This design was run with a modified .lib file in place of the original IHP SG13G2 PDK's. Gate delays, capacitances and power were changed (see the excerpt below), so these are not the results of the original IHP SG13G2. The PDK's .lef, .gds and wire RC files are unchanged.

$ cat config.mk
export PLATFORM = ihp-sg13g2
export DESIGN_NAME = vga_sync_decoder
export DESIGN_NICKNAME = d
export VERILOG_FILES = /design/src/rtl/vga_timing_pkg.sv /design/src/rtl/vga_edge_det.sv /design/src/rtl/vga_sync_decoder.sv
export SDC_FILE = /design/constraint.sdc
export NUM_CORES = 1
export LEC_CHECK = 0
export BUFFER_PORTS_ARGS = -buffer_cell sg13g2_buf_1
export CAP_MARGIN = 20
export CELL_PAD_IN_SITES_DETAIL_PLACEMENT = 0
export CELL_PAD_IN_SITES_GLOBAL_PLACEMENT = 1
export CORE_MARGIN = 20
export CORE_UTILIZATION = 29
export DETAILED_ROUTE_END_ITERATION = 8
export LIB_FILES = /design/modified/sg13g2_stdcell_typ_1p20V_25C.lib
export PLACE_DENSITY_LB_ADDON = 0.2
export SYNTH_ARGS = -nofsm -noshare
export SYNTH_HDL_FRONTEND = slang
export SYNTH_SLANG_ARGS = --single-unit
$ cat constraint.sdc
create_clock -name clk -period 1.2 [get_ports clk]
set_input_delay 0.12 -clock clk [delete_from_list [all_inputs] [get_ports clk]]
set_output_delay 0.12 -clock clk [all_outputs]
set_load 0.005 [all_outputs]
$ cat src/rtl/vga_timing_pkg.sv
// Shared 640x480@60 timing constants, decoder FSM encoding and a saturating
// counter helper, used by both the VGA timing generator and the sync decoder.
package vga_timing_pkg;

  localparam int unsigned VGA_H_ACTIVE = 640;
  localparam int unsigned VGA_H_FP     = 16;
  localparam int unsigned VGA_H_SYNC   = 96;
  localparam int unsigned VGA_H_BP     = 48;
  localparam int unsigned VGA_H_TOTAL  = VGA_H_ACTIVE + VGA_H_FP + VGA_H_SYNC + VGA_H_BP;

  localparam int unsigned VGA_V_ACTIVE = 480;
  localparam int unsigned VGA_V_FP     = 10;
  localparam int unsigned VGA_V_SYNC   = 2;
  localparam int unsigned VGA_V_BP     = 33;
  localparam int unsigned VGA_V_TOTAL  = VGA_V_ACTIVE + VGA_V_FP + VGA_V_SYNC + VGA_V_BP;

  localparam int unsigned CNT_W  = 10;
  localparam int unsigned GOOD_W = 4;
  localparam logic [CNT_W-1:0] CNT_MAX = '1;

  typedef enum logic [1:0] {
    SEARCH  = 2'd0,
    ACQUIRE = 2'd1,
    LOCKED  = 2'd2
  } sync_state_e;

  // Increment that sticks at the all-ones value.
  function automatic logic [CNT_W-1:0] sat_inc(input logic [CNT_W-1:0] v);
    return (v == CNT_MAX) ? v : v + CNT_W'(1);
  endfunction

endpackage

$ cat src/rtl/vga_edge_det.sv
// Sampled edge detector: holds the previous strobed sample of d and flags
// falling/rising transitions on strobe cycles.
// Ports: clk, rst (async active-low), en (sample strobe), d (input),
//        fall_c / rise_c (combinational edge flags, valid while en=1).
module vga_edge_det #(
  parameter logic RESET_VAL = 1'b1
) (
  input  logic clk,
  input  logic rst,
  input  logic en,
  input  logic d,
  output logic fall_c,
  output logic rise_c
);

  logic prev;

  // Previous-sample register, only advances on strobed samples.
  always_ff @(posedge clk or negedge rst) begin
    if (!rst) begin
      prev <= RESET_VAL;
    end else if (en) begin
      prev <= d;
    end
  end

  assign fall_c = en & prev & ~d;
  assign rise_c = en & ~prev & d;

endmodule

$ cat src/rtl/vga_sync_decoder.sv
// Receive-side VGA timing decoder: recovers pixel coordinates from
// hsync/vsync/de, measures line and frame periods and tracks lock.
// Ports: clk, rst (async active-low), pix_en (sample strobe), hsync_n,
//        vsync_n, de in; x_pos, y_pos, pix_valid, line_start, frame_start,
//        locked, h_meas, v_meas, line_err, frame_err out (all registered).
module vga_sync_decoder
  import vga_timing_pkg::*;
#(
  parameter int unsigned H_TOTAL     = VGA_H_TOTAL,
  parameter int unsigned V_TOTAL     = VGA_V_TOTAL,
  parameter int unsigned H_ACTIVE    = VGA_H_ACTIVE,
  parameter int unsigned V_ACTIVE    = VGA_V_ACTIVE,
  parameter int unsigned LOCK_FRAMES = 2
) (
  input  logic             clk,
  input  logic             rst,
  input  logic             pix_en,
  input  logic             hsync_n,
  input  logic             vsync_n,
  input  logic             de,
  output logic [CNT_W-1:0] x_pos,
  output logic [CNT_W-1:0] y_pos,
  output logic             pix_valid,
  output logic             line_start,
  output logic             frame_start,
  output logic             locked,
  output logic [CNT_W-1:0] h_meas,
  output logic [CNT_W-1:0] v_meas,
  output logic             line_err,
  output logic             frame_err
);

  // h_cnt stepping from here onto CNT_MAX means the line never ended.
  localparam logic [CNT_W-1:0] TIMEOUT_AT = CNT_MAX - CNT_W'(1);

  sync_state_e       state, state_next;
  logic [GOOD_W-1:0] good_cnt, good_next, good_inc;
  logic [CNT_W-1:0]  h_cnt, v_cnt, de_lines, de_lines_c;
  logic              h_seen, err_seen;

  logic             hs_fall_c, vs_fall_c, de_rise_c, de_fall_c;
  logic             hs_rise_unused, vs_rise_unused;
  logic [CNT_W:0]   h_period_c, de_run_c;
  logic             line_err_c, frame_good_c, frame_err_c, timeout_c;

  vga_edge_det #(.RESET_VAL(1'b1)) u_hs_edge (
    .clk(clk), .rst(rst), .en(pix_en), .d(hsync_n),
    .fall_c(hs_fall_c), .rise_c(hs_rise_unused)
  );

  vga_edge_det #(.RESET_VAL(1'b1)) u_vs_edge (
    .clk(clk), .rst(rst), .en(pix_en), .d(vsync_n),
    .fall_c(vs_fall_c), .rise_c(vs_rise_unused)
  );

  vga_edge_det #(.RESET_VAL(1'b0)) u_de_edge (
    .clk(clk), .rst(rst), .en(pix_en), .d(de),
    .fall_c(de_fall_c), .rise_c(de_rise_c)
  );

  // Line and de-run checks; x_pos holds the last high sample's index at the de fall.
  assign h_period_c = {1'b0, h_cnt} + (CNT_W+1)'(1);
  assign de_run_c   = {1'b0, x_pos} + (CNT_W+1)'(1);
  assign line_err_c = (hs_fall_c && h_seen && (h_period_c != (CNT_W+1)'(H_TOTAL)))
                    || (de_fall_c && (de_run_c != (CNT_W+1)'(H_ACTIVE)));

  // Frame verdict includes events landing on the vsync sample itself.
  assign de_lines_c   = de_fall_c ? sat_inc(de_lines) : de_lines;
  assign frame_good_c = (v_cnt == CNT_W'(V_TOTAL)) && (de_lines_c == CNT_W'(V_ACTIVE))
                      && !err_seen && !line_err_c;

  assign timeout_c = pix_en && !hs_fall_c && (h_cnt >= TIMEOUT_AT);
  assign good_inc  = good_cnt + GOOD_W'(1);

  // FSM state register.
  always_ff @(posedge clk or negedge rst) begin
    if (!rst) begin
      state    <= SEARCH;
      good_cnt <= '0;
    end else begin
      state    <= state_next;
      good_cnt <= good_next;
    end
  end

  // FSM next state; timeout overrides any vsync decision.
  always_comb begin
    state_next  = state;
    good_next   = good_cnt;
    frame_err_c = 1'b0;
    if (timeout_c) begin
      state_next = SEARCH;
      good_next  = '0;
    end else if (vs_fall_c) begin
      unique case (state)
        SEARCH: begin
          state_next = ACQUIRE;
          good_next  = '0;
        end
        ACQUIRE: begin
          if (frame_good_c) begin
            good_next = good_inc;
            if (good_inc == GOOD_W'(LOCK_FRAMES)) state_next = LOCKED;
          end else begin
            good_next = '0;
          end
        end
        LOCKED: begin
          if (!frame_good_c) begin
            frame_err_c = 1'b1;
            state_next  = ACQUIRE;
            good_next   = '0;
          end
        end
        default: begin
          state_next = SEARCH;
          good_next  = '0;
        end
      endcase
    end
  end

  // Counters, measurements and registered outputs.
  always_ff @(posedge clk or negedge rst) begin
    if (!rst) begin
      h_cnt       <= '0;
      v_cnt       <= '0;
      de_lines    <= '0;
      h_seen      <= 1'b0;
      err_seen    <= 1'b0;
      x_pos       <= '0;
      y_pos       <= '0;
      pix_valid   <= 1'b0;
      line_start  <= 1'b0;
      frame_start <= 1'b0;
      locked      <= 1'b0;
      h_meas      <= '0;
      v_meas      <= '0;
      line_err    <= 1'b0;
      frame_err   <= 1'b0;
    end else begin
      line_start  <= hs_fall_c;
      frame_start <= vs_fall_c;
      line_err    <= line_err_c;
      frame_err   <= frame_err_c;
      locked      <= (state_next == LOCKED);
      if (pix_en) begin
        pix_valid <= de;
        h_cnt     <= hs_fall_c ? '0 : sat_inc(h_cnt);
        if (timeout_c)      h_seen <= 1'b0;
        else if (hs_fall_c) h_seen <= 1'b1;
        if (hs_fall_c && h_seen) h_meas <= h_period_c[CNT_W-1:0];
        // A coincident hsync edge belongs to the new frame.
        if (vs_fall_c) begin
          v_meas <= v_cnt;
          v_cnt  <= hs_fall_c ? CNT_W'(1) : '0;
        end else if (hs_fall_c) begin
          v_cnt <= sat_inc(v_cnt);
        end
        if (de_rise_c) x_pos <= '0;
        else if (de)   x_pos <= sat_inc(x_pos);
        if (vs_fall_c)      y_pos <= '0;
        else if (de_fall_c) y_pos <= sat_inc(y_pos);
        de_lines <= vs_fall_c ? '0 : de_lines_c;
        if (vs_fall_c)       err_seen <= 1'b0;
        else if (line_err_c) err_seen <= 1'b1;
      end
    end
  end

endmodule

$ cat ihp-sg13g2_excerpts/config.mk
# Excerpt of ihp-sg13g2/config.mk
# The design's config.mk overrides what is set with ?=.
export DONT_USE_CELLS += \
sg13g2_lgcp_1 \
sg13g2_sighold \
sg13g2_slgcp_1 \
sg13g2_dfrbp_2
export CORE_MARGIN ?= 17.5
export PLACE_DENSITY ?= 0.65
export MIN_ROUTING_LAYER    ?= Metal2
export MAX_ROUTING_LAYER    ?= Metal5
$ cat ihp-sg13g2_excerpts/tech.lef
# Excerpt of ihp-sg13g2/lef/sg13g2_tech.lef
LAYER Metal1
  TYPE ROUTING ;
  DIRECTION HORIZONTAL ;
  PITCH 0.42 ;
  WIDTH 0.16 ;
END Metal1
LAYER Metal2
  TYPE ROUTING ;
  DIRECTION VERTICAL ;
  PITCH 0.48 ;
  WIDTH 0.20 ;
END Metal2
LAYER Metal3
  TYPE ROUTING ;
  DIRECTION HORIZONTAL ;
  PITCH 0.42 ;
  WIDTH 0.20 ;
END Metal3
LAYER Metal4
  TYPE ROUTING ;
  DIRECTION VERTICAL ;
  PITCH 0.48 ;
  WIDTH 0.20 ;
END Metal4
LAYER Metal5
  TYPE ROUTING ;
  DIRECTION HORIZONTAL ;
  PITCH 0.42 ;
  WIDTH 0.20 ;
END Metal5
# Excerpt of ihp-sg13g2/lef/sg13g2_stdcell.lef
SITE CoreSite
  CLASS CORE ;
  SIZE 0.48 BY 3.78 ;
END CoreSite
$ cat ihp-sg13g2_excerpts/setRC.tcl
# Excerpt of ihp-sg13g2/setRC.tcl
# Resistance in kohm and capacitance in pF, per um of wire. Final timing uses extracted values instead.
set_layer_rc -layer Metal2 -resistance 2.53519E-03 -capacitance 1.69121E-04
set_layer_rc -layer Metal3 -resistance 1.54329E-03 -capacitance 1.82832E-04
set_layer_rc -layer Metal4 -resistance 6.31424E-04 -capacitance 1.66454E-04
set_layer_rc -layer Metal5 -resistance 6.84051E-04 -capacitance 8.57431E-05
set_wire_rc -signal -resistance 2.07259E-03 -capacitance 1.73072E-04
set_wire_rc -clock -resistance 2.48603E-03 -capacitance 1.44812E-04
$ cat ihp-sg13g2_excerpts/modified/cells.lib
/* Modified .lib (not the original IHP SG13G2 values) */
/* An excerpt, not the whole library; the values are the modified ones that the flow read. Cells:
   for some kinds of gate, the type with the most instances after synthesis of run 1. Some cells of
   the worst setup path after synthesis of run 1 are included. Delay tables are given for some arcs
   of that path, cut to the rows and columns near its slews and loads. Where several tables fit an
   arc's edges, the slowest sets its delay; tables that set no delay on this path are left out.
   Further tables are examples, with their first few index points only. Other cells, attributes and
   tables are omitted. */
/* /design/modified/sg13g2_stdcell_typ_1p20V_25C.lib (modified) */
library (sg13g2_stdcell_typ_1p20V_25C) {
  delay_model : table_lookup;
  capacitive_load_unit (1,pf);
  leakage_power_unit : "1pW";
  time_unit : "1ns";
  voltage_unit : "1V";
  nom_voltage : 1.2;
  power_lut_template (POWER_7x7ds1) {
    variable_1 : input_transition_time;
    variable_2 : total_output_net_capacitance;
  }
  lu_table_template (TIMING_DELAY_7x7ds1) {
    variable_1 : input_net_transition;
    variable_2 : total_output_net_capacitance;
  }
  power_lut_template (passive_POWER_7x1ds1) {
    variable_1 : input_transition_time;
  }
  cell (sg13g2_a21oi_1) {
    area : 9.072;
    cell_leakage_power : 236.967;
    pin (Y) {
      direction : "output";
      function : "!((A1*A2)+B1)";
      timing () {
        related_pin : "A1";
        timing_sense : negative_unate;
        timing_type : combinational;
        cell_rise (TIMING_DELAY_7x7ds1) {
          index_1 ("0.0186, 0.0966");
          index_2 ("0.001, 0.0234, 0.039");
          values ( \
            "0.0534776, 0.203721, 0.306359", \
            "0.0828185, 0.240725, 0.343846" \
          );
        }
      }
    }
    pin (A1) {
      direction : "input";
      capacitance : 0.00268239;
    }
    pin (A2) {
      direction : "input";
      capacitance : 0.00271405;
    }
    pin (B1) {
      direction : "input";
      capacitance : 0.00256168;
    }
  }
  cell (sg13g2_and2_1) {
    area : 9.072;
    cell_leakage_power : 141.738;
    pin (X) {
      direction : "output";
      function : "(A*B)";
    }
    pin (A) {
      direction : "input";
      capacitance : 0.00213575;
    }
    pin (B) {
      direction : "input";
      capacitance : 0.00213034;
    }
  }
  cell (sg13g2_and4_1) {
    area : 14.5152;
    pin (X) {
      direction : "output";
      function : "(A*B*C*D)";
      timing () {
        related_pin : "C";
        timing_sense : positive_unate;
        timing_type : combinational;
        cell_rise (TIMING_DELAY_7x7ds1) {
          index_1 ("0.174, 0.3294");
          index_2 ("0.001, 0.0234, 0.039");
          values ( \
            "0.170716, 0.248596, 0.290513", \
            "0.201969, 0.282754, 0.324996" \
          );
        }
      }
    }
    pin (A) {
      direction : "input";
      capacitance : 0.00199061;
    }
    pin (B) {
      direction : "input";
      capacitance : 0.00209646;
    }
    pin (C) {
      direction : "input";
      capacitance : 0.0020926;
    }
    pin (D) {
      direction : "input";
      capacitance : 0.00209929;
    }
  }
  cell (sg13g2_buf_1) {
    area : 7.2576;
    cell_leakage_power : 204.086;
    pin (X) {
      direction : "output";
      function : "A";
    }
    pin (A) {
      direction : "input";
      capacitance : 0.00228602;
    }
  }
  cell (sg13g2_buf_8) {
    area : 23.5872;
    pin (X) {
      direction : "output";
      function : "A";
      timing () {
        related_pin : "A";
        timing_sense : positive_unate;
        timing_type : combinational;
        cell_rise (TIMING_DELAY_7x7ds1) {
          index_1 ("0.0186, 0.0966");
          index_2 ("0.001, 0.1872");
          values ( \
            "0.0368745, 0.0849493", \
            "0.0618278, 0.110679" \
          );
        }
      }
    }
    pin (A) {
      direction : "input";
      capacitance : 0.00865144;
    }
  }
  cell (sg13g2_dfrbpq_1) {
    area : 48.9888;
    cell_leakage_power : 847.457;
    pin (Q) {
      direction : "output";
      function : "IQ";
      timing () {
        related_pin : "CLK";
        timing_sense : non_unate;
        timing_type : rising_edge;
        cell_rise (TIMING_DELAY_7x7ds1) {
          index_1 ("0.0186, 0.0966, 0.174");
          index_2 ("0.001, 0.0234");
          values ( \
            "0.161001, 0.228203", \
            "0.199699, 0.267493", \
            "0.226139, 0.293807" \
          );
        }
      }
    }
    pin (CLK) {
      direction : "input";
      capacitance : 0.00252041;
      internal_power () {
        rise_power (passive_POWER_7x1ds1) {
          index_1 ("0.0186, 0.0966, 0.174");
          values ( \
            "0.00916884, 0.00884821, 0.00887013" \
          );
        }
      }
    }
    pin (D) {
      direction : "input";
      capacitance : 0.00129185;
    }
    pin (RESET_B) {
      direction : "input";
      capacitance : 0.00462886;
    }
    ff (IQ,IQN) {
      clear : "RESET_B'";
      clocked_on : "CLK";
      next_state : "D";
    }
  }
  cell (sg13g2_inv_1) {
    area : 5.4432;
    cell_leakage_power : 64.8933;
    pin (Y) {
      direction : "output";
      function : "!(A)";
      timing () {
        related_pin : "A";
        timing_sense : negative_unate;
        timing_type : combinational;
        cell_rise (TIMING_DELAY_7x7ds1) {
          index_1 ("0.0186, 0.0966");
          index_2 ("0.001, 0.0234, 0.039");
          values ( \
            "0.0189195, 0.0781051, 0.117886", \
            "0.0366467, 0.117189, 0.158555" \
          );
        }
      }
    }
    pin (A) {
      direction : "input";
      capacitance : 0.00260938;
    }
  }
  cell (sg13g2_mux2_1) {
    area : 18.144;
    cell_leakage_power : 443.41;
    pin (X) {
      direction : "output";
      function : "(!S*A0)+(S*A1)";
      timing () {
        related_pin : "S";
        timing_sense : negative_unate;
        timing_type : combinational;
        when : "(A0 * !A1)";
        cell_fall (TIMING_DELAY_7x7ds1) {
          index_1 ("0.0966, 0.174");
          index_2 ("0.001, 0.0234");
          values ( \
            "0.20639, 0.285596", \
            "0.231919, 0.310984" \
          );
        }
      }
    }
    pin (A0) {
      direction : "input";
      capacitance : 0.00186297;
    }
    pin (A1) {
      direction : "input";
      capacitance : 0.00193269;
    }
    pin (S) {
      direction : "input";
      capacitance : 0.00338371;
    }
  }
  cell (sg13g2_nand2_1) {
    area : 7.2576;
    cell_leakage_power : 95.0574;
    pin (Y) {
      direction : "output";
      function : "!(A*B)";
    }
    pin (A) {
      direction : "input";
      capacitance : 0.00282821;
    }
    pin (B) {
      direction : "input";
      capacitance : 0.00291856;
    }
  }
  cell (sg13g2_nand3b_1) {
    area : 12.7008;
    pin (Y) {
      direction : "output";
      function : "!(!A_N*B*C)";
      timing () {
        related_pin : "B";
        timing_sense : negative_unate;
        timing_type : combinational;
        cell_fall (TIMING_DELAY_7x7ds1) {
          index_1 ("0.0186, 0.0966, 0.174");
          index_2 ("0.001, 0.0234, 0.039");
          values ( \
            "0.0477968, 0.163557, 0.242883", \
            "0.0688737, 0.192048, 0.271768", \
            "0.0833135, 0.218484, 0.299673" \
          );
        }
      }
    }
    pin (A_N) {
      direction : "input";
      capacitance : 0.00217811;
    }
    pin (B) {
      direction : "input";
      capacitance : 0.00291363;
    }
    pin (C) {
      direction : "input";
      capacitance : 0.00293004;
    }
  }
  cell (sg13g2_nor2_1) {
    area : 7.2576;
    cell_leakage_power : 84.582;
    pin (Y) {
      direction : "output";
      function : "!(A+B)";
      internal_power () {
        related_pin : "B";
        rise_power (POWER_7x7ds1) {
          index_1 ("0.0186, 0.0966");
          index_2 ("0.001, 0.0234");
          values ( \
            "0.00150292, 0.00178403", \
            "0.00144679, 0.0016136" \
          );
        }
      }
    }
    pin (A) {
      direction : "input";
      capacitance : 0.00234132;
    }
    pin (B) {
      direction : "input";
      capacitance : 0.00224768;
    }
  }
  cell (sg13g2_nor4_2) {
    area : 21.7728;
    pin (Y) {
      direction : "output";
      function : "!(A+B+C+D)";
      timing () {
        related_pin : "A";
        timing_sense : negative_unate;
        timing_type : combinational;
        cell_rise (TIMING_DELAY_7x7ds1) {
          index_1 ("0.0186, 0.0966, 0.174");
          index_2 ("0.001, 0.0468");
          values ( \
            "0.0989716, 0.343641", \
            "0.121627, 0.366787", \
            "0.136449, 0.384172" \
          );
        }
      }
    }
    pin (A) {
      direction : "input";
      capacitance : 0.00443434;
    }
    pin (B) {
      direction : "input";
      capacitance : 0.00440221;
    }
    pin (C) {
      direction : "input";
      capacitance : 0.00436749;
    }
    pin (D) {
      direction : "input";
      capacitance : 0.00426116;
    }
  }
  cell (sg13g2_o21ai_1) {
    area : 9.072;
    cell_leakage_power : 183.628;
    pin (Y) {
      direction : "output";
      function : "!((A1+A2)*B1)";
      timing () {
        related_pin : "A1";
        timing_sense : negative_unate;
        timing_type : combinational;
        cell_rise (TIMING_DELAY_7x7ds1) {
          index_1 ("0.0186, 0.0966");
          index_2 ("0.001, 0.0234");
          values ( \
            "0.0427786, 0.143121", \
            "0.0610229, 0.16386" \
          );
        }
      }
      internal_power () {
        related_pin : "B1";
        rise_power (POWER_7x7ds1) {
          index_1 ("0.0186, 0.0966");
          index_2 ("0.001, 0.0234");
          values ( \
            "0.00162257, 0.00211461", \
            "0.00147563, 0.00188848" \
          );
        }
      }
    }
    pin (A1) {
      direction : "input";
      capacitance : 0.00289953;
    }
    pin (A2) {
      direction : "input";
      capacitance : 0.00287292;
    }
    pin (B1) {
      direction : "input";
      capacitance : 0.00276028;
    }
  }
  cell (sg13g2_or4_1) {
    area : 14.5152;
    cell_leakage_power : 238.289;
    pin (X) {
      direction : "output";
      function : "(A+B+C+D)";
      timing () {
        related_pin : "A";
        timing_sense : positive_unate;
        timing_type : combinational;
        cell_rise (TIMING_DELAY_7x7ds1) {
          index_1 ("0.0186, 0.0966, 0.174");
          index_2 ("0.001, 0.0234, 0.039");
          values ( \
            "0.0749805, 0.152282, 0.201327", \
            "0.122799, 0.199931, 0.248993", \
            "0.155843, 0.234345, 0.283229" \
          );
        }
      }
    }
    pin (A) {
      direction : "input";
      capacitance : 0.00256197;
    }
    pin (B) {
      direction : "input";
      capacitance : 0.00247218;
    }
    pin (C) {
      direction : "input";
      capacitance : 0.00243975;
    }
    pin (D) {
      direction : "input";
      capacitance : 0.00235847;
    }
  }
  cell (sg13g2_xnor2_1) {
    area : 14.5152;
    cell_leakage_power : 389.534;
    pin (Y) {
      direction : "output";
      function : "!(A^B)";
      timing () {
        related_pin : "A";
        timing_sense : non_unate;
        timing_type : combinational;
        cell_rise (TIMING_DELAY_7x7ds1) {
          index_1 ("0.0186, 0.0966, 0.174");
          index_2 ("0.001, 0.0234, 0.039");
          values ( \
            "0.0359014, 0.123034, 0.182389", \
            "0.0540789, 0.144265, 0.20386", \
            "0.0653712, 0.162602, 0.222712" \
          );
        }
      }
    }
    pin (A) {
      direction : "input";
      capacitance : 0.00382282;
    }
    pin (B) {
      direction : "input";
      capacitance : 0.00346005;
    }
  }
}
The following results are with the modified .lib, not the original.
---- After elaboration in Yosys (flattened, before gate mapping) ----
Index checks and enable logic that the tools add are counted.
storage, ports and cells
  register bits after elaboration ......... 86
operators by class
  reduce and logical (&&, ||, !) cells .... 28
  bitwise logic cells ..................... 12
  magnitude comparators ................... 1
  $add $sub $neg .......................... 8
  equality and inequality tests ........... 18
  muxes and demuxes ....................... 34
operators with widths
  cell                                                                     number
  10-bit two-way mux                                                       14
  10-bit equality test (second input constant)                             6
  10-bit by 1-bit adder with 10-bit output (second input constant)         5
  10-bit by 1-bit adder with 11-bit output (second input constant)         2
  11-bit by 10-bit != test with 1-bit output (second input constant)       2
  4-bit two-way mux                                                        4
  2-bit AND reduction                                                      6
  2-bit nonzero test                                                       6
  10-bit by 9-bit equality test with 1-bit output (second input constant)  1
  10-bit >= comparator (second input constant)                             1
  2-bit two-way mux                                                        5
  1-bit two-way mux                                                        9
  3-bit AND reduction                                                      3
  1-bit bitwise AND                                                        8
  1-bit logical AND                                                        8
  2-bit != test (second input constant)                                    4
  4-bit case mux with 2 select lines                                       1
  2-bit case mux with 3 select lines                                       1
  4-bit by 1-bit adder with 4-bit output (second input constant)           1
  2-bit equality test (second input constant)                              2
  4-bit by 2-bit equality test with 1-bit output (second input constant)   1
  1-bit inverter                                                           4
  1-bit logical NOT                                                        3
  3-bit != test (second input constant)                                    1
  3 further kinds                                                          3

---- Logic depth before layout (Yosys ltp) ----
Gate-level depths: netlist of run 1.
  depth after elaboration ................. 12
  mapped depth ............................ 10

---- Modules after synthesis ----
From an unflattened synthesis of run 1, not the netlist that was laid out.
unflattened totals
  cells, all modules ...................... 489
  area total of the unflattened synthesis .. 8104.8 um2
by module, submodules not included
  module                         seq. area each (um2)  area an instance (um2)  cells an instance  times used
  vga_sync_decoder               4115.1                7785.5                  470                1
  vga_edge_det at u_hs_edge ...  49.0                  103.4                   6                  2
  vga_edge_det at u_de_edge      49.0                  112.5                   7                  1

---- Least setup slack after synthesis of run 1 ----
Ideal clock, no wire load.
  kind .................................... register -> register
  from .................................... register, netlist name pix_valid
  to ...................................... register state[0]
  buffers on the path ..................... 2
  arrival ................................. 1160 ps
  library setup time ...................... 121 ps
  stages on the path, launching flop included .. 9
  setup slack ............................. -82 ps
  period minus slack after synthesis ...... 1282 ps
  cells stage by stage .................... dfrbpq_1 > buf_8 > nand3b_1 > buf_4 > nor3_2 > mux2_1 > nor4_2 > and4_1 > nor3_1
RTL lines
  item                    line                    source
  end signal: assignment  vga_sync_decoder.sv:81  state <= state_next;
  end: declaration        vga_sync_decoder.sv:36  sync_state_e state, state_next;

---- Worst setup path in the final report of run 1 ----
  from .................................... register v_cnt[4]
  to ...................................... register good_cnt[0]
between the ends
  word-level cells in the longest chain between the ends .. 8
  elaborated cells on any way between the ends .. 10
ends and longest elaborated chain
  item                                line                     source
  start: declaration                  vga_sync_decoder.sv:38   logic [CNT_W-1:0] h_cnt, v_cnt, de_lines, de_lines_c;
  start signal: assignment            vga_sync_decoder.sv:156  v_cnt <= hs_fall_c ? CNT_W'(1) : '0;
  start signal: assignment            vga_sync_decoder.sv:158  v_cnt <= sat_inc(v_cnt);
  10-bit equality test (*)            vga_sync_decoder.sv:69   assign frame_good_c = (v_cnt == CNT_W'(V_TOTAL)) && (de_lines_c == CNT_W'(V_ACTIVE))
  1-bit logical AND (*)               vga_sync_decoder.sv:69
  1-bit logical AND (*) (2 in a row)  vga_sync_decoder.sv:70   && !err_seen && !line_err_c;
  4-bit two-way mux                   vga_sync_decoder.sv:101  if (frame_good_c) begin
  4-bit case mux with 2 select lines  vga_sync_decoder.sv:95   unique case (state)
  4-bit two-way mux                   vga_sync_decoder.sv:94   end else if (vs_fall_c) begin
  4-bit two-way mux                   vga_sync_decoder.sv:91   if (timeout_c) begin
  end signal: assignment              vga_sync_decoder.sv:82   good_cnt <= good_next;
  end: declaration                    vga_sync_decoder.sv:37   logic [GOOD_W-1:0] good_cnt, good_next, good_inc;
Every way passes the cells marked *; elsewhere a longest branch is shown, timed or not. The select of a mux whose other input is x is not followed.
A chain may end at the register's enable or synchronous reset.

---- Cells and area after synthesis of run 1, for the excerpt's cell types ----
instances and area
  library cell      number  total area (um2)
  dfrbpq_1          86      4213.0
  o21ai_1           55      499.0
  nor2_1            49      355.6
  nand2_1           45      326.6
  buf_1             26      188.7
  inv_1             21      114.3
  and2_1            19      172.4
  xnor2_1           17      246.8
  a21oi_1           16      145.2
  mux2_1            7       127.0
  and4_1            6       87.1
  or4_1             3       43.5
  buf_8             2       47.2
  nor4_2            2       43.5
  nand3b_1          1       12.7
  other types (16)  123     1322.5
  all cells         478     7945.0

---- Worst setup path after synthesis of run 1, arc by arc ----
Ideal clock, no wire load.
start of the path
  kind .................................... register -> register
  clock arrival at the launching flip-flop .. 0.0000 ns
arcs
  library cell  pins      edges         input transition (ns)  load capacitance (pF)  cell delay (ns)
  dfrbpq_1      CLK to Q  rise to rise  0.0000                 0.0138                 0.1901
  buf_8         A to X    rise to rise  0.0683                 0.0190                 0.0574
  nand3b_1      B to Y    rise to fall  0.0167                 0.0036                 0.0606
  buf_4         A to X    fall to fall  0.0486                 0.0232                 0.0610
  nor3_2        B to Y    fall to rise  0.0221                 0.0171                 0.1228
  mux2_1        S to X    rise to fall  0.1284                 0.0092                 0.2457
  nor4_2        A to Y    fall to rise  0.0637                 0.0195                 0.2112
  and4_1        C to X    rise to rise  0.2022                 0.0023                 0.1810
  nor3_1        B to Y    rise to fall  0.0356                 0.0013                 0.0304
end of the path
  arrival ................................. 1.1602 ns
  data required time ...................... 1.0785 ns
  setup slack ............................. -0.0816 ns

The following results are with the modified .lib, not the original.
==> results of run 1 <==
==> critical path, delay by kind of cell, from the launching register on <==
family	cells	cell delay, ps
flip-flops	1	170
AND/OR/NAND/NOR	4	710
buffers and inverters	1	50
AO/OA/AOI/OAI	2	170
==> how the worst min path moves through the flow <==
| stage | slack (ps) | end | start |
|---|---|---|---|
| after detailed placement | 250 | u_vs_edge.prev | vsync_n |
| after global routing | 210 | h_meas[6] | hsync_n |
| after floorplan | 200 | u_vs_edge.prev | vsync_n |
| final | 190 | h_cnt[9] | rst |
| after global placement | 250 | u_vs_edge.prev | vsync_n |
| after CTS | 40 | u_vs_edge.prev | vsync_n |
==> final cells by class <==
cell class | instances | area (µm²) | share of cell area (%)
repair buffers | 179 | 1340 | 13.6
inverters | 21 | 114 | 1.16
multi-input cells | 338 | 3360 | 34.0
flip-flops and latches | 86 | 4220 | 42.7
clock buffers | 27 | 840 | 8.50
==> cell usage in the layout (no fill, tap or decap), types with 7 or more instances in the layout <==
master and instances:
a21o_1 11, a21oi_1 14, a221oi_1 7, and2_1 19
buf_1 166, buf_16 16, buf_2 20, dfrbpq_1 80
inv_1 21, mux2_1 7, nand2_1 44, nand2b_1 10
nand3_1 19, nand4_1 17, nor2_1 49, nor2b_1 8
nor3_1 16, o21ai_1 55, xnor2_1 17, xor2_1 7
==> kinds of logic (layout without fill, tap and decap cells) <==
family / Yosys count / in the layout / share of synthesized area (%)
multiplexers: 7 / 7 / 1.60
buffers and inverters: 54 / 227 / 5.05
XOR/XNOR: 24 / 24 / 4.38
AO/OA/AOI/OAI: 95 / 95 / 12.0
flip-flops: 86 / 86 / 53.0
AND/OR/NAND/NOR: 212 / 212 / 24.0
==> metrics by stage <==
| step | worst slack, ps | hold WS, ps |
|---|---|---|
| after floorplan | 8.98 | 198 |
| after global placement | -32.8 | 250 |
| after detailed placement | -44.4 | 250 |
| after CTS | -37.7 | 38.7 |
| after global routing | -175 | 209 |
| final | -43.8 | 192 |
==> sequential cells by signal, indices dropped and copies added (netlist names) <==
name,flops
x_pos,10
pix_valid,1
frame_start,1
line_err,1
state,2
line_start,1
good_cnt,4
v_meas,10
err_seen,1
locked,1
v_cnt,10
h_meas,10
h_seen,1
u_hs_edge.prev,1
frame_err,1
y_pos,10
de_lines,10
u_vs_edge.prev,1
h_cnt,10
==> power by group through the flow <==
stage	clock network [µW]	logic, µW	registers, µW
6_report	2890	660	3730
5_1_grt	3080	771	3760
4_1_cts	2950	647	3730
3_5_place_dp	0	641	3750
3_3_place_gp	0	640	3740
2_1_floorplan	0	307	3740
==> layer usage <==
| metal | GRT usage [%] | up-vias | wire length (µm) |
|---|---|---|---|
| Metal1 | - | 2062 | - |
| Metal2 | 12.2 | 1696 | 8540 |
| Metal3 | 9.13 | 26 | 7540 |
| Metal4 | 0 | 0 | 85 |
| Metal5 | 0 | - | 0 |
==> repair_timing <==
action | 4_1_cts | 5_1_grt
hold buffers | 0 | 1
endpoints found under the hold margin | 0 | 1
setup endpoints to repair | 6 | 12
resized for setup | 0 | 16
pin swaps | 3 | 14
setup buffers | 3 | 30
==> summary.md, run 1 <==
| Metric | Value |
|---|---|
| Status | finished with violations |
| Failing checks | fanout limit, setup timing |
| Leakage | roughly 2.2 µW |
| Final setup TNS | -172 ps |
| Critical path's most frequent cell | or4_1 |
| Synth area leader | dfrbpq_1 |
| Tot GR Track Use | between 5 and 6% |
| Final wirelength | about 16 mm |
| Skew-Pair Late Insertion Delay | 200 ps |
| Period minus WS final | between 1000 and 1500 ps |
| Pwr dens | approximately 740 mW/mm² |
| Net Sw Power | between 1000 and 1500 µW |
| Clk root buf | buf_8 |
| Max Slew Vio Count | 0 |
| Register bit total from synthesis | 86 |
| Crit-path slowest cell | or4_1 |
| CP cell instances | or4_1 > or4_1 > or4_1 > buf_1 > nor4_2 > a22oi_1 > o21ai_1 |
| Power Internal | about 5900 µW |
| CP Data Arrival Time | about 1300 ps |
| End-of-flow core utilization | approximately 37% |
| Die width | about 210 µm |
| Max_cap viols | 0 |
| Fmax | 804 MHz |
| Detailed-route vias per instance | about 5.8 |
| Worst Path Max Fanout | 2 |
| Antenna diodes | 0 |
| Worst Path Required | about 1300 ps |
| Flop pwr share | 51.3% |
| Detailed Place HPWL | 12.3 mm |
| Most common cell in the netlist | dfrbpq_1 |
| Peak supply drop | around 8.8 mV |
| Post-synthesis sequential area ratio | 53.0% |
| Skew final | between 20 and 25 ps |
| Post-Syn Area | 0.00795 mm² |
| Antenna violations before repair | 0 |
| Post-synthesis cell count | around 480 |
| Ys flop type | dfrbpq_1 |
| Die area | 0.0422 mm² |
| Final Hold Vio Count | 0 |
| Buffers on Ports | 51 |
| DRT Pass-1 Iters | 6 |
| Global-route wire length before repair | 24.9 mm |
| CTS H-tree depth | 4 |
| Max-fanout violation count | 1 |
| Setup repair after global routing missed its margin | yes |
| GRT overflow | 0 |
| Slowest stage delay, CP | between 200 and 250 ps |
| Syn nets | roughly 480 |
| Final worst slack | -43.8 ps |
| Fill count | about 1800 |
| Class of the worst hold path | input port to async pin |
| Placeable Area | roughly 0.027 mm² |
| Vias post-DR | between 3000 and 4000 |
| Sink Count | 86 |
| Layout cell share with drive strength beyond 1 | roughly 8.4% |
| I/O pins | 52 |
| Dpl cell area | 0.00873 mm² |
| Final instance area | ~0.01 mm² |
| Worst R2R Path Depth | 7 |
| Avg WL per Cell | approximately 25 µm |
| Crit path launch type | register |
| Switching Share | between 10% and 20% |
| Net count, final | between 600 and 700 |
| Syn_area_per_cell | ~17 µm² |
| DR DRC count | 0 |
| Syn-to-layout area delta | 24.4% |
| CP Class | register to register |
| Num rows | 43 |
| R2R setup slack | -40 ps |
| Starting Density | approximately 30% |
| Setup-failing EPs final | 5 |
| Period utilization | 104% |
| CTS max path bufs | 2 |
| Combinational share of power | a little under a tenth |
| Top cells by area, synth | dfrbpq_1 (53%), o21ai_1 (6.3%), nor2_1 (4.5%) |
| Routability Congestion | between 0.4 and 0.5 |
| Tot Pwr | 7280 µW |
| R2R Path Start | v_cnt[4] |
| Post-synth top cells | dfrbpq_1 (86), o21ai_1 (55), nor2_1 (49) |
| Area share of the leading cell type in the synthesized netlist | 53.0% |
| Worst slew pin tran | between 200 and 300 ps |
| Non-Filler Instances | roughly 650 |
| Post-DRT Antenna Nets | 0 |
| Slew Limit Headroom | 89.5% |
| CTS tree | done |
| DRT iter0 DRCs | roughly 110 |
| Vias in the first global route | about 3900 |
| Worst setup path startpoint | v_cnt[4] |
| Reg-to-reg endpoint | good_cnt[0] |
| Clock power share | 39.7% |
| N_taps | 0 |
| Worst Setup EP | good_cnt[0] |
| TritonCTS buffer count | 17 |
| Placed insts | 590 |
| Die Y | approximately 210 µm |
| Yosys warning count | 1 |
| Distinct cells, synth | 31 |
| Clock transition at the registers of the reported paths | 20 ps |
| Largest net degree at the start of global routing | 17 |
| Worst setup EP type | register |
No activity file was read; power rests on OpenSTA's default activity.
==> inputs of run 2 (changes only) <==
Settings changed: BUFFER_PORTS_ARGS -buffer_cell sg13g2_buf_1 to -buffer_cell sg13g2_buf_2.
The following results are with the modified .lib, not the original.
==> summary.md, run 2 (synthesis gave the netlist of run 1 again) <==
| Metric | Value |
|---|---|
| Status | finished with violations |
| Failing checks | fanout limit |
| Starting Density | approximately 30% |
| Class of the worst hold path | input port to register |
| Worst setup EP type | register |
| R2R Path Start | v_cnt[4] |
| Fill count | approximately 1800 |
| Worst slew pin tran | 259 ps |
| Max-fanout violation count | 1 |
| N_taps | 0 |
| Final Hold Vio Count | 0 |
| Clock transition at the registers of the reported paths | approximately 20 ps |
| Die width | between 200 and 250 µm |
| Final setup TNS | 0 ps |
| Placeable Area | between 0.02 and 0.03 mm² |
| Combinational share of power | 9.7% |
| Net count, final | between 600 and 700 |
| Die Y | between 200 and 250 µm |
| Syn-to-layout area delta | 23.1% |
| DRT iter0 DRCs | ~130 |
| Period utilization | ~100% |
| Worst setup path startpoint | v_cnt[4] |
| Leakage | roughly 2.2 µW |
| CTS tree | done |
| Setup repair after global routing missed its margin | yes |
| Num rows | 43 |
| Power Internal | a little under 6000 µW |
| Tot GR Track Use | under 10% |
| DRT Pass-1 Iters | 4 |
| Sequential cell area | approximately 0.0042 mm² |
| Avg WL per Cell | around 26 µm |
| Multi-input logic area | roughly 0.0034 mm² |
| Worst R2R Path Depth | 6 |
| Max_cap viols | 0 |
| CTS H-tree depth | 4 |
| Die area | 0.0422 mm² |
| Detailed Place HPWL | approximately 12 mm |
| Worst Setup EP | good_cnt[2] |
| Skew final | approximately 3.6 ps |
| Placed insts | ~600 |
| Vias post-DR | roughly 3800 |
| Reg-to-reg endpoint | good_cnt[2] |
| Max Slew Vio Count | 0 |
| Fin Hold WS | around 68 ps |
| Final wirelength | ~16 mm |
| Layout cell share with drive strength beyond 1 | roughly 17% |
| Period minus WS final | 1190 ps |
| Slew Limit Headroom | 89.7% |
| DR DRC count | 0 |
| Post-DRT Antenna Nets | 0 |
| Non-Filler Instances | between 600 and 700 |
| Sink Count | 86 |
| Largest net degree at the start of global routing | 17 |
| Crit path launch type | register |
| Global-route wire length before repair | about 25 mm |
| Most frequent cells in the layout | buf_1 (86), dfrbpq_1 (84), buf_2 (70) |
| Hold Buf Count CTS | 0 |
| TritonCTS buffer count | 17 |
| Buffers on Ports | slightly above 50 |
| CP Data Arrival Time | 1250 ps |
| Pwr dens | ~750 mW/mm² |
| Routability Congestion | around 0.50 |
| Peak supply drop | roughly 11 mV |
| Vias in the first global route | about 4000 |
| Clock power share | roughly 40% |
| Skew-Pair Late Insertion Delay | about 190 ps |
| Flop pwr share | between 50% and 60% |
| Clk root buf | buf_8 |
| CTS max path bufs | 2 |
| GRT overflow | 0 |
| Antenna violations before repair | 0 |
| Fmax | ~840 MHz |
| Detailed-route vias per instance | 6.06 |
| Antenna diodes | 0 |
| Worst Path Max Fanout | 2 |
| Worst Path Required | 1260 ps |
| I/O pins | 52 |
| Tot Pwr | between 7000 and 8000 µW |
| R2R setup slack | between 10 and 15 ps |
| Switching Share | just under 20% |
| CP Class | register to register |
| Setup-failing EPs final | 0 |
| End-of-flow core utilization | a little over a third |
| Most common cell after layout, fill and taps aside | buf_1 |
| Net Sw Power | 1430 µW |
[run 2: changes by cell type in the layout (fill, tap and decap cells not counted), sizes merged]
cell,previous run,this run
dlygate4sd3,1,0
buf,205,176
[run 2: what timing repair did]
item,in CTS,in global routing
setup buffers,3,2
setup endpoints to repair,7,14
pin swaps,2,9
resized for setup,2,6
[run 2: worst min-delay path by stage]
stage	cells after the start	end	from	slack, ps
floorplan	1	u_vs_edge.prev	vsync_n	200
global placement	2	u_vs_edge.prev	vsync_n	250
detailed placement	2	h_meas[9]	h_meas[9]	260
CTS	2	u_vs_edge.prev	vsync_n	60
global route	2	u_vs_edge.prev	vsync_n	60
finish	2	u_vs_edge.prev	vsync_n	70
[run 2: per-layer routing]
layer | GRT usage, % | vias to the layer above | routed length (µm) | share of wire [%]
Metal5 | 0 | - | 0 | 0
Metal4 | 0.139 | 0 | 121 | 0.76
Metal3 | 8.71 | 26 | 7610 | 48
Metal2 | 12.5 | 1732 | 8230 | 52
Metal1 | - | 2005 | - | -
[run 2: cell type report]
cell class / instances / share of cell area (%)
flip-flops and latches: 86 / 43.1
inverters: 21 / 1.17
multi-input cells: 338 / 34.5
repair buffers: 149 / 12.7
clock buffers: 27 / 8.59
[run 2: power by group through the flow]
stage | sequential, µW | clock [µW] | combinational (µW)
after global placement | 3730 | 0 | 713
final | 3720 | 2890 | 711
after floorplan | 3740 | 0 | 307
after CTS | 3720 | 2950 | 729
after global routing | 3750 | 3050 | 823
after detailed placement | 3730 | 0 | 722
[run 2: per-stage QoR]
stage          setup slack, ps  area, µm²
2_1_floorplan             8.98       7950
3_3_place_gp             -45.9       8860
3_5_place_dp             -57.8       8860
4_1_cts                  -4.88       9740
5_1_grt                  -80.1       9780
6_report                  10.9       9780
[run 2: critical path, stage by stage, from the launching register on]
cell and delay (ps):
dfrbpq_1 170, or4_1 220, or4_1 170, or4_1 220, nor4_2 110, a22oi_1 110, o21ai_1 60
==> inputs of run 3 (changes only) <==
Clock period 1.2 ns to 1.3 ns, I/O delays scaled along.
The following results are with the modified .lib, not the original.
==> summary.md, run 3 (synthesis gave the netlist of run 1 again) <==
| Metric | Value |
|---|---|
| CP Data Arrival Time | about 1300 ps |
| Placeable Area | 0.0268 mm² |
| Combinational share of power | just under 9% |
| DR DRC count | 0 |
| CP cell instances | or4_1 > or4_1 > or4_1 > nor4_2 > a22oi_1 > o21ai_1 |
| Final Hold Vio Count | 0 |
| Peak supply drop | 4.66 mV |
| DRT iter0 DRCs | 139 |
| Fin Hold WS | around 78 ps |
| Failing checks | fanout limit |
| Antenna diodes | 0 |
| Starting Density | between 20% and 30% |
| Buffers on Ports | 51 |
| Clock power share | approximately two fifths |
| Non-Filler Instances | 607 |
| Vias post-DR | approximately 3600 |
| GRT overflow | 0 |
| Worst setup EP type | register |
| Most common cell after layout, fill and taps aside | dfrbpq_1 |
| Skew final | 4.79 ps |
| Pwr dens | about 700 mW/mm² |
| CTS tree | done |
| Die width | between 200 and 250 µm |
| Die Y | about 200 µm |
| Crit-path slowest cell | or4_1 |
| Most frequent cells in the layout | dfrbpq_1 (85), buf_1 (80), buf_2 (65) |
| Vias in the first global route | about 3900 |
| Post-DRT Antenna Nets | 0 |
| Power Internal | 5410 µW |
| Hold Buf Count CTS | 0 |
| Net Sw Power | ~1300 µW |
| Detailed Place HPWL | roughly 12 mm |
| CP Class | register to register |
| DRT Pass-1 Iters | 4 |
| Max Slew Vio Count | 0 |
| Top Usage Layer GRT | Metal2 |
| Max-fanout violation count | 1 |
| Placed insts | 573 |
| Layout cell share with drive strength beyond 1 | between 10 and 15% |
| Worst Path Max Fanout | 2 |
| CTS max path bufs | 2 |
| Setup-failing EPs final | 0 |
| TritonCTS buffer count | 17 |
| Clk root buf | buf_8 |
| Fmax | 811 MHz |
| Routability Congestion | between 0.4 and 0.5 |
| Fill count | approximately 1700 |
| I/O pins | 52 |
| Skew-Pair Late Insertion Delay | between 150 and 200 ps |
| Switching Share | approximately 20% |
| N_taps | 0 |
| Leakage | roughly 2.2 µW |
| Class of the worst hold path | input port to register |
| Avg WL per Cell | roughly 26 µm |
| Syn-to-layout area delta | 20.8% |
| Slew Limit Headroom | about nine tenths |
| Largest net degree at the start of global routing | 17 |
| Critical path's most frequent cell | or4_1 |
| Worst Path Required | about 1400 ps |
| Net count, final | between 600 and 700 |
| Tot GR Track Use | under 10% |
| Clock transition at the registers of the reported paths | 20 ps |
| Metal4 GRT Util | 0% |
| Worst slew pin tran | ~240 ps |
| Sink Count | 86 |
| CTS H-tree depth | 4 |
| Final wirelength | roughly 16 mm |
| Slowest stage delay, CP | 220 ps |
| Die area | 0.0422 mm² |
| Max_cap viols | 0 |
| GRT Metal2 Usage | between 10% and 20% |
| Period utilization | around 95% |
| Num rows | 43 |
| Global-route wire length before repair | between 20 and 25 mm |
| Metal3 Use GR | approximately 8.8% |
| Antenna violations before repair | 0 |
| Status | finished with violations |
| Crit path launch type | register |
| Flop pwr share | 51.4% |
| Detailed-route vias per instance | around 6.0 |
| Period minus WS final | 1230 ps |
-- run 3: changes by cell type in the layout (fill, tap and decap cells not counted), moves of 2 or more --
| cell | change |
|---|---|
| a21oi_2 | -2 |
| buf_8 | -3 |
| buf_2 | -5 |
| buf_1 | -6 |
| a21oi_1 | +2 |
-- run 3: final timing paths --
kind                            from              to  slack (ps)  depth (start not counted)
min in group asynchronous        rst     de_lines[3]         150                          1
min reg2reg                h_meas[5]       h_meas[5]         260                          2
max                         v_cnt[5]     good_cnt[2]          70                          6
max reg2reg                 v_cnt[5]     good_cnt[2]          70                          6
max in group asynchronous        rst        x_pos[6]         790                          4
min                          vsync_n  u_vs_edge.prev          80                          2
-- run 3: critical path: cells and delay by family (launching register included) --
kind             cells  cell delay [ps]
AO/OA/AOI/OAI        2              190
AND/OR/NAND/NOR      4              740
flip-flops           1              180
-- run 3: layout make-up --
class	count	area [µm²]	share of cell area (%)
sequential	86	4210	43.9
multi-input combinational	338	3350	34.9
timing repair buffer	135	1080	11.2
clock buffer	27	840	8.75
inverter	21	114	1.19
-- run 3: routing by layer --
| metal | wire length (µm) | part of all wire, % |
|---|---|---|
| Metal2 | 8150 | 52 |
| Metal3 | 7450 | 47 |
| Metal4 | 169 | 1.1 |
| Metal5 | 0 | 0 |
-- run 3: repair_timing --
action / in CTS / in global routing
gates resized for setup: 0 / 4
endpoints found under the setup margin: 0 / 5
setup buffers: 0 / 7
-- run 3: stage by stage --
| step | setup TNS (ps) | util (%) | instance area, µm² | power [µW] | setup slack (ps) |
|---|---|---|---|---|---|
| 2_1_floorplan | 0 | - | 7950 | 3740 | 18.4 |
| 5_1_grt | -3.61 | 35.8 | 9600 | 7020 | -3.61 |
| 3_5_place_dp | 0 | 32.4 | 8680 | 4080 | 36.8 |
| 4_1_cts | 0 | 35.5 | 9520 | 6820 | 23.3 |
| 3_3_place_gp | 0 | 32.4 | 8680 | 4070 | 59.2 |
| 6_report | 0 | 35.8 | 9600 | 6730 | 66.9 |
-- run 3: power by group through the flow --
| stage | Clock, µW | Combinational [µW] | Sequential [µW] |
|---|---|---|---|
| after global placement | 0 | 608 | 3470 |
| after floorplan | 0 | 284 | 3450 |
| after CTS | 2750 | 610 | 3460 |
| final | 2680 | 598 | 3460 |
| after detailed placement | 0 | 607 | 3480 |
| after global routing | 2840 | 698 | 3480 |
